$ cat src/rtl/cdf_builder.sv
// ============================================================================
// cdf_builder
// ----------------------------------------------------------------------------
// Purpose:
//   Walks the 256-bin luminance histogram of a finished frame and builds the
//   cumulative distribution function (CDF) used by the output mapper. The
//   block also finds the first non-zero CDF value (cdf_min) and flags frames
//   whose pixel total is wrong or whose CDF would give a zero divisor
//   downstream. Each histogram bin is zeroed as it is consumed, so the
//   histogram bank is clean for the next frame that uses it.
//
//   Scan timeline, with `start` accepted at edge t:
//     t+1   .. t+256  histogram reads, addresses 0..255
//     t+2+k           read data for bin k is returned
//     t+3+k           CDF write and histogram clear for bin k
//     t+259           cdf_valid pulse; cdf_min and flags already updated
//     t+260           idle again; a new start can be accepted here
//
// Ports:
//   clock          in   sole clock, rising edge
//   reset          in   synchronous, active-high reset
//   start          in   one-cycle pulse that begins a scan (honoured in IDLE)
//   bank           in   histogram/CDF bank select, sampled with start
//   hist_rd_en     out  histogram read strobe
//   hist_rd_addr   out  histogram read address
//   hist_rd_data   in   histogram count, one cycle after hist_rd_en
//   hist_clr_en    out  write zero to hist_clr_addr
//   hist_clr_addr  out  bin being cleared
//   cdf_wr_en      out  CDF RAM write strobe
//   cdf_wr_addr    out  CDF RAM write address
//   cdf_wr_data    out  cumulative count written
//   cdf_bank       out  bank latched at start, applies to all RAM ports
//   cdf_min        out  first non-zero CDF value of the last scan
//   cdf_valid      out  one-cycle pulse, scan complete
//   busy           out  scan in progress
//   total_error    out  final sum differs from PIXELS or accumulator saturated
//   flat_image     out  cdf_min equals PIXELS (zero divisor downstream)
// ============================================================================
module cdf_builder #(
    parameter int BINS    = 256,
    parameter int ADDR_W  = 8,
    parameter int COUNT_W = 20,
    parameter int PIXELS  = 307200
) (
    input  logic               clock,
    input  logic               reset,
    input  logic               start,
    input  logic               bank,
    output logic               hist_rd_en,
    output logic [ADDR_W-1:0]  hist_rd_addr,
    input  logic [COUNT_W-1:0] hist_rd_data,
    output logic               hist_clr_en,
    output logic [ADDR_W-1:0]  hist_clr_addr,
    output logic               cdf_wr_en,
    output logic [ADDR_W-1:0]  cdf_wr_addr,
    output logic [COUNT_W-1:0] cdf_wr_data,
    output logic               cdf_bank,
    output logic [COUNT_W-1:0] cdf_min,
    output logic               cdf_valid,
    output logic               busy,
    output logic               total_error,
    output logic               flat_image
);

    // ------------------------------------------------------------------------
    // Constants
    // ------------------------------------------------------------------------
    localparam logic [ADDR_W-1:0]  LAST_ADDR = ADDR_W'(BINS - 1);
    localparam logic [COUNT_W-1:0] SAT_VAL   = '1;
    localparam logic [COUNT_W-1:0] PIXELS_C  = COUNT_W'(PIXELS);

    // ------------------------------------------------------------------------
    // FSM
    // ------------------------------------------------------------------------
    typedef enum logic [1:0] {
        S_IDLE,
        S_READ,
        S_DRAIN,
        S_DONE
    } state_t;

    state_t r_state;
    state_t w_state_next;
    logic   w_busy;
    logic   w_valid;

    // Read address generator
    logic               r_rd_en;
    logic [ADDR_W-1:0]  r_rd_addr;
    logic               r_bank;

    // DRAIN lasts two cycles: one for the last read data, one for its write
    logic               r_drain_cnt;

    // Read-data stage: marks the cycle in which hist_rd_data is valid
    logic               r_dat_vld;
    logic [ADDR_W-1:0]  r_dat_addr;

    // Write/clear stage
    logic               r_wr_en;
    logic [ADDR_W-1:0]  r_wr_addr;
    logic [COUNT_W-1:0] r_wr_data;

    // Accumulation and minimum search
    logic [COUNT_W-1:0] r_acc;
    logic               r_sat;
    logic [COUNT_W-1:0] r_min;
    logic               r_min_found;

    // Results held for the frame controller
    logic [COUNT_W-1:0] r_cdf_min;
    logic               r_total_error;
    logic               r_flat_image;

    logic               w_start_acc;
    logic               w_finish;
    logic [COUNT_W:0]   w_sum;
    logic               w_carry;
    logic [COUNT_W-1:0] w_acc_next;

    assign w_start_acc = (r_state == S_IDLE) && start;

    // Last DRAIN cycle: the final bin has been accumulated into r_acc
    assign w_finish    = (r_state == S_DRAIN) && r_drain_cnt;

    // One extra bit catches the carry out of the accumulator
    assign w_sum       = {1'b0, r_acc} + {1'b0, hist_rd_data};
    assign w_carry     = w_sum[COUNT_W];
    assign w_acc_next  = w_carry ? SAT_VAL : w_sum[COUNT_W-1:0];

    // State register
    always_ff @(posedge clock) begin
        if (reset) begin
            r_state <= S_IDLE;
        end else begin
            r_state <= w_state_next;
        end
    end

    // Next-state and state-decoded outputs
    always_comb begin
        // NOTE: every signal written here gets a default first, so no path
        // through the case can leave it unassigned and infer a latch.
        w_state_next = r_state;
        w_busy       = 1'b1;
        w_valid      = 1'b0;
        unique case (r_state)
            S_IDLE: begin
                w_busy = 1'b0;
                if (start) begin
                    w_state_next = S_READ;
                end
            end
            S_READ: begin
                if (r_rd_addr == LAST_ADDR) begin
                    w_state_next = S_DRAIN;
                end
            end
            S_DRAIN: begin
                if (r_drain_cnt) begin
                    w_state_next = S_DONE;
                end
            end
            S_DONE: begin
                w_valid      = 1'b1;
                w_state_next = S_IDLE;
            end
            default: begin
                w_state_next = S_IDLE;
            end
        endcase
    end

    // ------------------------------------------------------------------------
    // Datapath
    // ------------------------------------------------------------------------
    always_ff @(posedge clock) begin
        if (reset) begin
            // NOTE: sequential state uses non-blocking assignments so every
            // register samples the pre-edge value of the others.
            r_rd_en       <= 1'b0;
            r_rd_addr     <= '0;
            r_bank        <= 1'b0;
            r_drain_cnt   <= 1'b0;
            r_dat_vld     <= 1'b0;
            r_dat_addr    <= '0;
            r_wr_en       <= 1'b0;
            r_wr_addr     <= '0;
            r_wr_data     <= '0;
            r_acc         <= '0;
            r_sat         <= 1'b0;
            r_min         <= '0;
            r_min_found   <= 1'b0;
            r_cdf_min     <= '0;
            r_total_error <= 1'b0;
            r_flat_image  <= 1'b0;
        end else begin
            // Address generator: 0..255, one per cycle while in READ
            if (w_start_acc) begin
                r_rd_en   <= 1'b1;
                r_rd_addr <= '0;
                r_bank    <= bank;
            end else if (r_state == S_READ) begin
                if (r_rd_addr == LAST_ADDR) begin
                    r_rd_en <= 1'b0;
                end else begin
                    r_rd_addr <= r_rd_addr + ADDR_W'(1);
                end
            end

            r_drain_cnt <= (r_state == S_DRAIN) && !r_drain_cnt;

            // Read data comes back one cycle after the strobe
            r_dat_vld  <= r_rd_en;
            r_dat_addr <= r_rd_addr;

            // The write and the clear of a bin share one register stage, so
            // the clear always trails its read by two cycles and can never
            // collide with a read of the same bin.
            r_wr_en <= r_dat_vld;
            if (r_dat_vld) begin
                r_wr_addr <= r_dat_addr;
                r_wr_data <= w_acc_next;
            end

            // Accumulator, saturation and minimum search
            if (w_start_acc) begin
                r_acc       <= '0;
                r_sat       <= 1'b0;
                r_min       <= '0;
                r_min_found <= 1'b0;
            end else if (r_dat_vld) begin
                r_acc <= w_acc_next;
                if (w_carry) begin
                    r_sat <= 1'b1;
                end
                if (!r_min_found && (w_acc_next != '0)) begin
                    r_min       <= w_acc_next;
                    r_min_found <= 1'b1;
                end
            end

            // Results are published one cycle before cdf_valid is seen, so
            // they are stable for the whole valid pulse and held afterwards.
            if (w_finish) begin
                r_cdf_min     <= r_min;
                r_total_error <= r_sat | (r_acc != PIXELS_C);
                r_flat_image  <= (r_min == PIXELS_C);
            end
        end
    end

    // ------------------------------------------------------------------------
    // Outputs
    // ------------------------------------------------------------------------
    assign hist_rd_en    = r_rd_en;
    assign hist_rd_addr  = r_rd_addr;
    assign hist_clr_en   = r_wr_en;
    assign hist_clr_addr = r_wr_addr;
    assign cdf_wr_en     = r_wr_en;
    assign cdf_wr_addr   = r_wr_addr;
    assign cdf_wr_data   = r_wr_data;
    assign cdf_bank      = r_bank;
    assign cdf_min       = r_cdf_min;
    assign cdf_valid     = w_valid;
    assign busy          = w_busy;
    assign total_error   = r_total_error;
    assign flat_image    = r_flat_image;

endmodule

$ cat config.mk
export PLATFORM = ihp-sg13g2
export DESIGN_NAME = cdf_builder
export DESIGN_NICKNAME = d
export VERILOG_FILES = /design/src/rtl/cdf_builder.sv
export SDC_FILE = /design/constraint.sdc
export NUM_CORES = 1
export LEC_CHECK = 0
export BUFFER_PORTS_ARGS = -buffer_cell sg13g2_buf_2
export CAP_MARGIN = 15
export CORE_AREA = 25 25 228 231
export CTS_BUF_LIST = sg13g2_buf_8
export DETAILED_ROUTE_END_ITERATION = 10
export DIE_AREA = 0 0 253 256
export GPL_ROUTABILITY_DRIVEN = 0
export SETUP_SLACK_MARGIN = 0.2
export SLEW_MARGIN = 20
export SYNTH_ARGS = -nofsm -noshare
export SYNTH_HDL_FRONTEND = slang
export SYNTH_SLANG_ARGS = --single-unit
$ cat constraint.sdc
create_clock -name clock -period 3.7 [get_ports clock]
set_input_delay 0.74 -clock clock [delete_from_list [all_inputs] [get_ports clock]]
set_output_delay 0.74 -clock clock [all_outputs]
set_load 0.05 [all_outputs]
==> flow_summary.toml, run 1 <==
[worst_setup_path]
crit_path_max_fanout = 7
worstPathBufferInverterCount = 3
crit_path_cell_trace = "buf_2 -> and2_1 -> a221oi_1 -> or2_1 -> nand3_1 -> a21oi_1 -> xnor2_1 -> or4_1 -> nor4_2 -> buf_1 -> buf_1 -> nand4_1 -> nand3_1"
endpoint_arrival_time_on_the_critical_path_ps = 3130
cp.required_ps = 3880
crit-reg2reg-launch = "r_acc[1]"
worst_setup_path_start_kind = "input pin"
timing.reg2reg.setup_slack_ps = 1030
cp_slowest_cell = "sg13g2_a221oi_1"
worstReg2RegEnd = "r_min[15]"
slowest_delay_ps = 350
reg2regPathDepth = 12
worst_path_dominant_cell_family = "simple AND/OR/NAND/NOR gates"
worst-setup-path-type = "input pin to flop"
worstSetupEndpointType = "flop"

[routing]
detailroute.wirelength.metal3_um = 13500
iter_0_drt_violations = 397
drt-vias-per-instance = 6.00
ant_nets = 0
drt-pass1-iter-count = 4
post-route-drc-count = 0
num_vias = 6423
route.metal4.wl_um = 1120
drt-wirelength-per-cell_um = 27.6
drt-metal2-wl_um = 14900
finalWirelength_um = 29500

[synth]
ys.flop_type = "sg13g2_dfrbpq_1"
yosys.area.top_type_share_pct = 46.2
seq_area_frac_synth_pct = 46.2
syn_avg_cell_area_sq_um = 14.8
mappedNetlistArea_sq_mm = 0.0122
synth_warn = 1
post-synth-top-area-cell = "sg13g2_dfrbpq_1"
number_of_distinct_library_cells_after_synthesis = 33
synth.top_cells.by_area = "sg13g2_dfrbpq_1 46%, sg13g2_a21oi_1 6.9%, sg13g2_o21ai_1 6.8%"
postSynthCellCount = 823
synth_seq_cells = 115

[sta]
max_clock_freq_mhz = 338
sum_neg_setup_slack_ps = 0
rsz_0062_raised_after_global_routing = "false"
final_count_of_hold_timing_violations = 0
slew-limit-headroom_pct = 85.0
finalCritPeriodShare_pct = 79.9
finalMaxSlewViolations = 0
post-route-min-period_ps = 2960
holdWs_ps = 281
worst-slew-pin-transition_ps = 377
drv_fanout = 1
fin_skew_ps = 12.8
final-setup-viol-count = 0

[power_and_ir_drop]
power.switching_fraction_pct = 20.1
netSwitchingPower_mw = 0.707
seq_power_share_pct = 50.1
worst_ir_drop_vdd_mv = 2.58
power_density_mw_per_mm2 = 237
combPwrFrac_pct = 8.7
p_leak_nw = 1720
power.share.clock_pct = 41.1
intPower_mw = 2.80

[final_layout]
antenna_cells = 0
final_net_count = 1084
ratio_of_cells_with_drive_above_1_in_the_final_layout_pct = 14.0
sequential_cell_area_sq_mm = 0.00563
multi_input_comb_area_sq_mm = 0.00572
area_delta_synth_final_pct = 21.5
most-common-layout-cells = "115 x sg13g2_dfrbpq_1, 115 x sg13g2_tiehi, 96 x sg13g2_buf_2"
filler_cell_count = 2715

[grt]
overflow = 0
grt_pass1_vias = 6489
number_of_antenna_violations_at_the_first_check_in_global_routing = 0
groute.usage.overall_pct = 6.01
wire_length_of_the_first_global_routing_pass_um = 44900
grt_max_degree = 17

[min_path]
min_delay_worst_endpoint = "cdf_wr_addr[0]"
worstHoldPathType = "flop to flop"
hold_path_startpoint = "r_dat_addr[0]"
min_delay_path_depth = 2

[cts]
post_cts.resized_instances = 0
cts.path.max_buffers = 3
cts-htree-levels = 5
clock_sink_count = 115
count_of_buffers_added_by_post_cts_timing_repair_for_setup = 0
cts_root_buf = "sg13g2_buf_8"
cts_made_buffers = 49
cts_tree = "done"
clkSlewWorstSetupHoldPaths_ps = 20
worst_skew_pair.late_latency_ps = 310
hold_buffers = 0

[placed_design]
dp_hpwl_um = 23300
place.port_buffers = 95

[die]
number_of_core_rows = 54
num_io_pins = 96
core_region_area_sq_mm = 0.0413
start_util_pct = 29.5
die_x_um = 253
die_h_um = 256
tapcell.inserted = 0
die-area_sq_mm = 0.0648

[status]
violations = "fanout limit"
outcome = "finished with violations"

[run]
maxCapViolations = 0
## flip-flops by register name, indices dropped and copies added (netlist names), 2 cells and up
register,count
cdf_min,20
cdf_wr_data,20
r_acc,20
r_min,20
cdf_wr_addr,8
hist_rd_addr,8
r_dat_addr,8
r_state,2
## routing by layer
layer / share of wire [%] / GRT usage [%]
Metal5: 0.020 / 0
Metal4: 3.8 / 0
Metal3: 46 / 9.71
Metal2: 51 / 14.9
## power groups by stage
stage               combinational (mW)  clock [mW]  sequential (mW)
finish                           0.306        1.44             1.76
global route                     0.338        1.52             1.76
CTS                              0.303        1.46             1.76
detailed placement               0.301           0             1.77
global placement                 0.301           0             1.77
floorplan                        0.194           0             1.79
## kinds of logic after synthesis
group / synth area share (%)
xor+xnor: 4.52
compound gates: 17.6
buf+inv: 6.94
other cells: 0.0595
mux: 0.149
flops: 46.2
simple gates: 24.5
## synthesized netlist by cell type, drive strengths merged, types with 19 or more instances
library cell    n
o21ai          92
nand3          41
nor2b          19
buf            80
nand4          23
and2           34
dfrbpq        115
xnor2          22
nor2           58
inv            26
a21oi          95
nand2          91
## worst min-delay path, delay by kind of cell, from the launching register on
family | cells | cell delay, ps
and+or+nand+nor | 1 | 30
DFF | 1 | 160
AOI/OAI and AO/OA | 1 | 50
## layout make-up
cell class	instances	share of cell area (%)
timing repair buffer	152	8.61
clock inverter	13	0.477
sequential	115	38.0
clock buffer	49	7.79
multi-input combinational	601	38.5
tie	115	5.63
inverter	26	0.954
## worst max path at each step
stage / depth (start not counted) / from / to
4_1_cts: 13 / hist_rd_data[0] / r_min[10]
3_3_place_gp: 12 / hist_rd_data[0] / r_min[0]
5_1_grt: 12 / hist_rd_data[0] / r_min[19]
3_5_place_dp: 13 / hist_rd_data[0] / r_min[15]
2_1_floorplan: 15 / hist_rd_data[0] / r_min[0]
6_report: 13 / hist_rd_data[0] / r_min[15]
## metrics by stage
step | setup WS, ps | std cells | area, sq um | utilization, % | power [mW]
after floorplan | 1130 | 937 | 13000 | - | 1.98
after global placement | 555 | 1009 | 13600 | 32.9 | 2.07
after detailed placement | 468 | 1009 | 13600 | 32.9 | 2.08
after CTS | 782 | 1071 | 14800 | 35.9 | 3.52
after global routing | 495 | 1071 | 14800 | 35.9 | 3.62
final | 743 | 1071 | 14800 | 35.9 | 3.51
(Power assumes the default switching activity.)
==> run 2, diff against run 1 <==
clock period = 2.72 ns   (was 3.7 ns; I/O delays follow)
==> run 2 against run 1 <==
Compared with the run above:
- the flow still finishes with violations (fanout limit)
- critical endpoint is now r_min[9]
- first-iteration DRC count is 15% higher
- register-to-register slack worse by 670 ps
- non-clock buffer count is 41 higher
- worst hold slack better by 4.5 ps
- sequential cell count is the same
==> flow_summary.toml, run 2 (synthesis results as in run 1) <==
[sta]
sum_neg_setup_slack_ps = 0
final_count_of_hold_timing_violations = 0
post-route-min-period_ps = 2400
max_clock_freq_mhz = 417
final-setup-viol-count = 0
slew-limit-headroom_pct = 85.8
worst-slew-pin-transition_ps = 356
finalCritPeriodShare_pct = 88.2
fin_skew_ps = 5.47
fin_ws_ps = 322
drv_fanout = 1
finalMaxSlewViolations = 0
rsz_0062_raised_after_global_routing = "false"

[cts]
hold_buffers = 0
clock_sink_count = 115
cts_tree = "done"
cts.path.max_buffers = 3
cts_made_buffers = 49
clkSlewWorstSetupHoldPaths_ps = 20
worst_skew_pair.late_latency_ps = 300
post_cts.resized_instances = 0
cts-htree-levels = 5
cts_root_buf = "sg13g2_buf_8"
count_of_buffers_added_by_post_cts_timing_repair_for_setup = 0

[grt]
grt_max_degree = 17
overflow = 0
use_metal4_pct = 0
grt.metal2_usage_pct = 14.1
wire_length_of_the_first_global_routing_pass_um = 44100
number_of_antenna_violations_at_the_first_check_in_global_routing = 0
grt_pass1_vias = 6442
gr-usage-metal3_pct = 9.95
grt-busiest-layer = "Metal2"
groute.usage.overall_pct = 5.90

[min_path]
worstHoldPathType = "flop to flop"

[routing]
post-route-drc-count = 0
finalWirelength_um = 29100
num_vias = 6357
drt-vias-per-instance = 5.72
iter_0_drt_violations = 458
drt-pass1-iter-count = 5
detailroute.wirelength.metal3_um = 13600
route.metal4.wl_um = 1030
drt-metal2-wl_um = 14500
ant_nets = 0
drt-wirelength-per-cell_um = 26.2

[worst_setup_path]
slowest_delay_ps = 260
worstPathBufferInverterCount = 4
crit_path_max_fanout = 6
cp.required_ps = 2890
endpoint_arrival_time_on_the_critical_path_ps = 2570
worst_path_dominant_cell_family = "simple AND/OR/NAND/NOR gates"
cp_slowest_cell = "sg13g2_a221oi_1"
worst_setup_path_start_kind = "input pin"
critPathMostFrequentCell = "sg13g2_buf_2"
worstSetupEndpointType = "flop"
worst-setup-path-type = "input pin to flop"
crit_path_cell_trace = "buf_2 -> or2_1 -> a221oi_1 -> buf_1 -> nor4_2 -> nor4_1 -> a21o_1 -> xnor2_1 -> nand4_1 -> nor4_2 -> buf_2 -> buf_2 -> nand4_1 -> nand3_1"

[final_layout]
multi_input_comb_area_sq_mm = 0.00572
filler_cell_count = 2712
ratio_of_cells_with_drive_above_1_in_the_final_layout_pct = 14.6
area_delta_synth_final_pct = 24.4
most-common-layout-cells = "115 x sg13g2_dfrbpq_1, 115 x sg13g2_tiehi, 104 x sg13g2_buf_2"
sequential_cell_area_sq_mm = 0.00563
antenna_cells = 0
final_net_count = 1125

[die]
die_x_um = 253
num_io_pins = 96
start_util_pct = 29.5
die_h_um = 256
die-area_sq_mm = 0.0648
tapcell.inserted = 0
core_region_area_sq_mm = 0.0413
number_of_core_rows = 54

[status]
outcome = "finished with violations"
violations = "fanout limit"

[placed_design]
place.port_buffers = 95
detailedPlace.worstSlack_ps = 65.3
dp_hpwl_um = 23300

[power_and_ir_drop]
seq_power_share_pct = 50.0
combPwrFrac_pct = 9.2
intPower_mw = 3.83
power_density_mw_per_mm2 = 316
power.switching_fraction_pct = 20.0
power.share.clock_pct = 40.8
netSwitchingPower_mw = 0.959
p_leak_nw = 1700
worst_ir_drop_vdd_mv = 3.76

[run]
maxCapViolations = 0
-- run 2: changes by cell type in the layout (fill, tap and decap cells not counted) --
cell / delta
sg13g2_buf_1: +30
sg13g2_buf_2: +8
sg13g2_buf_4: +2
sg13g2_a21oi_1: -1
sg13g2_a21oi_2: +1
sg13g2_buf_8: +1
-- run 2: power by group through the flow --
stage	registers [mW]	logic, mW	clock network [mW]
2_1_floorplan	2.44	0.264	0
3_5_place_dp	2.41	0.436	0
4_1_cts	2.40	0.439	1.98
6_report	2.40	0.442	1.96
3_3_place_gp	2.41	0.436	0
5_1_grt	2.40	0.488	2.07
-- run 2: final cells by class --
type                       instances  share of cell area [%]
clock buffer                      49                    7.61
timing repair buffer             193                    10.7
clock inverter                    13                   0.466
multi-input combinational        601                    37.7
sequential                       115                    37.1
inverter                          26                   0.932
tie                              115                    5.50
-- run 2: layer usage --
metal | share of wire (%) | vias to the layer above
Metal4 | 3.5 | 0
Metal5 | 0 | -
Metal2 | 50 | 2832
Metal1 | - | 3379
Metal3 | 47 | 146
-- run 2: tightest hold or removal path, cell delays in order, from the launching register on --
cell             delay, ps
sg13g2_dfrbpq_1        160
sg13g2_nand2_1          30
sg13g2_a21oi_1          50
-- run 2: path summary, 6_finish.rpt --
path                   startpoint             end  slack (ps)  depth (start not counted)
setup / recovery  hist_rd_data[1]        r_min[9]         320                         14
hold / removal      r_dat_addr[0]  cdf_wr_addr[0]         290                          2
setup reg to reg         r_acc[1]        r_min[9]         360                         13
hold reg to reg     r_dat_addr[0]  cdf_wr_addr[0]         290                          2
-- run 2: stage by stage --
stage / util [%] / std cells / total power, mW / hold slack, ps / cell area (sq um)
2_1_floorplan: - / 937 / 2.70 / 262 / 13000
4_1_cts: 36.7 / 1112 / 4.81 / 288 / 15200
3_3_place_gp: 33.7 / 1050 / 2.85 / 272 / 13900
5_1_grt: 36.7 / 1112 / 4.96 / 304 / 15200
6_report: 36.7 / 1112 / 4.79 / 285 / 15200
3_5_place_dp: 33.7 / 1050 / 2.85 / 277 / 13900
==> run 3, diff against run 2 <==
PLACE_DENSITY = 0.56   (was unset)
==> run 3 against run 2 <==
Compared with the run above:
- the flow still finishes with violations (fanout limit)
- sequential share of layout area is 0.058 points higher
- first-iteration DRC count shrank 35%
- critical path depth down 2
- setup slack better by 83 ps
- worst hold slack lost 1.8 ps
- non-clock buffer count decreased by 7
- critical endpoint is now r_min[16]
==> flow_summary.toml, run 3 (synthesis results as in run 1) <==
[sta]
holdWs_ps = 283
sum_neg_setup_slack_ps = 0
final_count_of_hold_timing_violations = 0
slew-limit-headroom_pct = 86.0
fin_ws_ps = 405
finalMaxSlewViolations = 0
finalCritPeriodShare_pct = 85.1
post-route-min-period_ps = 2320
fin_skew_ps = 8.47
final-setup-viol-count = 0
drv_fanout = 1
worst-slew-pin-transition_ps = 350
max_clock_freq_mhz = 432
rsz_0062_raised_after_global_routing = "false"

[final_layout]
final_net_count = 1118
ratio_of_cells_with_drive_above_1_in_the_final_layout_pct = 14.5
design_area_sq_mm = 0.0152
post-route-util_pct = 36.7
filler_cell_count = 2713
area_delta_synth_final_pct = 24.2
antenna_cells = 0
most-common-layout-cells = "115 x sg13g2_dfrbpq_1, 115 x sg13g2_tiehi, 100 x sg13g2_buf_2"
layoutNonFillerInstCount = 1105

[cts]
hold_buffers = 0
post_cts.resized_instances = 0
worst_skew_pair.late_latency_ps = 300
cts.path.max_buffers = 3
clkSlewWorstSetupHoldPaths_ps = 20
cts_tree = "done"
cts-htree-levels = 5
clock_sink_count = 115
cts_root_buf = "sg13g2_buf_8"
cts_made_buffers = 49
count_of_buffers_added_by_post_cts_timing_repair_for_setup = 0

[routing]
iter_0_drt_violations = 296
ant_nets = 0
drt-vias-per-instance = 5.62
drt-wirelength-per-cell_um = 26.9
post-route-drc-count = 0
finalWirelength_um = 29700
num_vias = 6213
drt-pass1-iter-count = 5

[status]
violations = "fanout limit"
outcome = "finished with violations"

[worst_setup_path]
timing.reg2reg.setup_slack_ps = 430
crit_path_max_fanout = 8
crit_path_cell_trace = "buf_2 -> a22oi_1 -> or3_1 -> a21oi_1 -> a22oi_1 -> a21o_1 -> xnor2_1 -> nand4_1 -> nor4_2 -> buf_1 -> nand4_1 -> a21oi_1"
endpoint_arrival_time_on_the_critical_path_ps = 2480
slowest_delay_ps = 250
worst_path_dominant_cell_family = "compound AO/OA/AOI/OAI gates"
worstSetupEndpointType = "flop"
cp_slowest_cell = "sg13g2_nor4_2"
worst_setup_path_start_kind = "input pin"
cp.required_ps = 2880
worst-setup-path-type = "input pin to flop"
worstPathBufferInverterCount = 2

[grt]
grt_pass1_vias = 6456
number_of_antenna_violations_at_the_first_check_in_global_routing = 0
overflow = 0
groute.usage.overall_pct = 6.09
wire_length_of_the_first_global_routing_pass_um = 45200
grt_max_degree = 17

[run]
maxCapViolations = 0

[die]
core_region_area_sq_mm = 0.0413
tapcell.inserted = 0
die-area_sq_mm = 0.0648
num_io_pins = 96
start_util_pct = 29.5
die_x_um = 253
die_h_um = 256
number_of_core_rows = 54

[power_and_ir_drop]
post_route_total_power_mw = 4.79
power_density_mw_per_mm2 = 316
p_leak_nw = 1700
worst_ir_drop_vdd_mv = 6.63

[placed_design]
dp_hpwl_um = 23900
placed_cells_incl_taps = 1042
place.port_buffers = 95
detailed_place.area_sq_mm = 0.0139
detailedPlace.worstSlack_ps = 41.3

[min_path]
worstHoldPathType = "flop to flop"
## run 3: worst paths after layout
| kind | from | endpoint | depth (start not counted) |
|---|---|---|---|
| setup / recovery | hist_rd_data[1] | r_min[16] | 12 |
| hold / removal | r_dat_addr[0] | cdf_wr_addr[0] | 2 |
| setup reg to reg | r_acc[1] | r_min[16] | 11 |
| hold reg to reg | r_dat_addr[0] | cdf_wr_addr[0] | 2 |
## run 3: area by class of cell
class                           instances  area [sq um]  area share [%]
Clock buffer                           49          1160            7.63
Tie cell                              115           835            5.51
Multi-Input combinational cell        601          5720            37.7
Inverter                               26           142           0.934
Clock inverter                         13          70.8           0.467
Sequential cell                       115          5630            37.2
Timing Repair Buffer                  186          1600            10.6
## run 3: worst min-delay path, delay by kind of cell (launching register included)
family	cells	cell delay [ps]
AOI/OAI and AO/OA	1	50
DFF	1	160
and+or+nand+nor	1	30
## run 3: power by group
group	total [mW]	internal, mW	switching (mW)
sequential	2.40	2.36	0.0372
clock	1.94	1.33	0.614
combinational	0.443	0.146	0.297
## run 3: routing by layer
metal	routed length, um	up-vias	track usage, %
Metal1	-	3363	-
Metal5	38	-	0
Metal4	615	2	0
Metal3	13800	96	10.3
Metal2	15200	2752	14.5
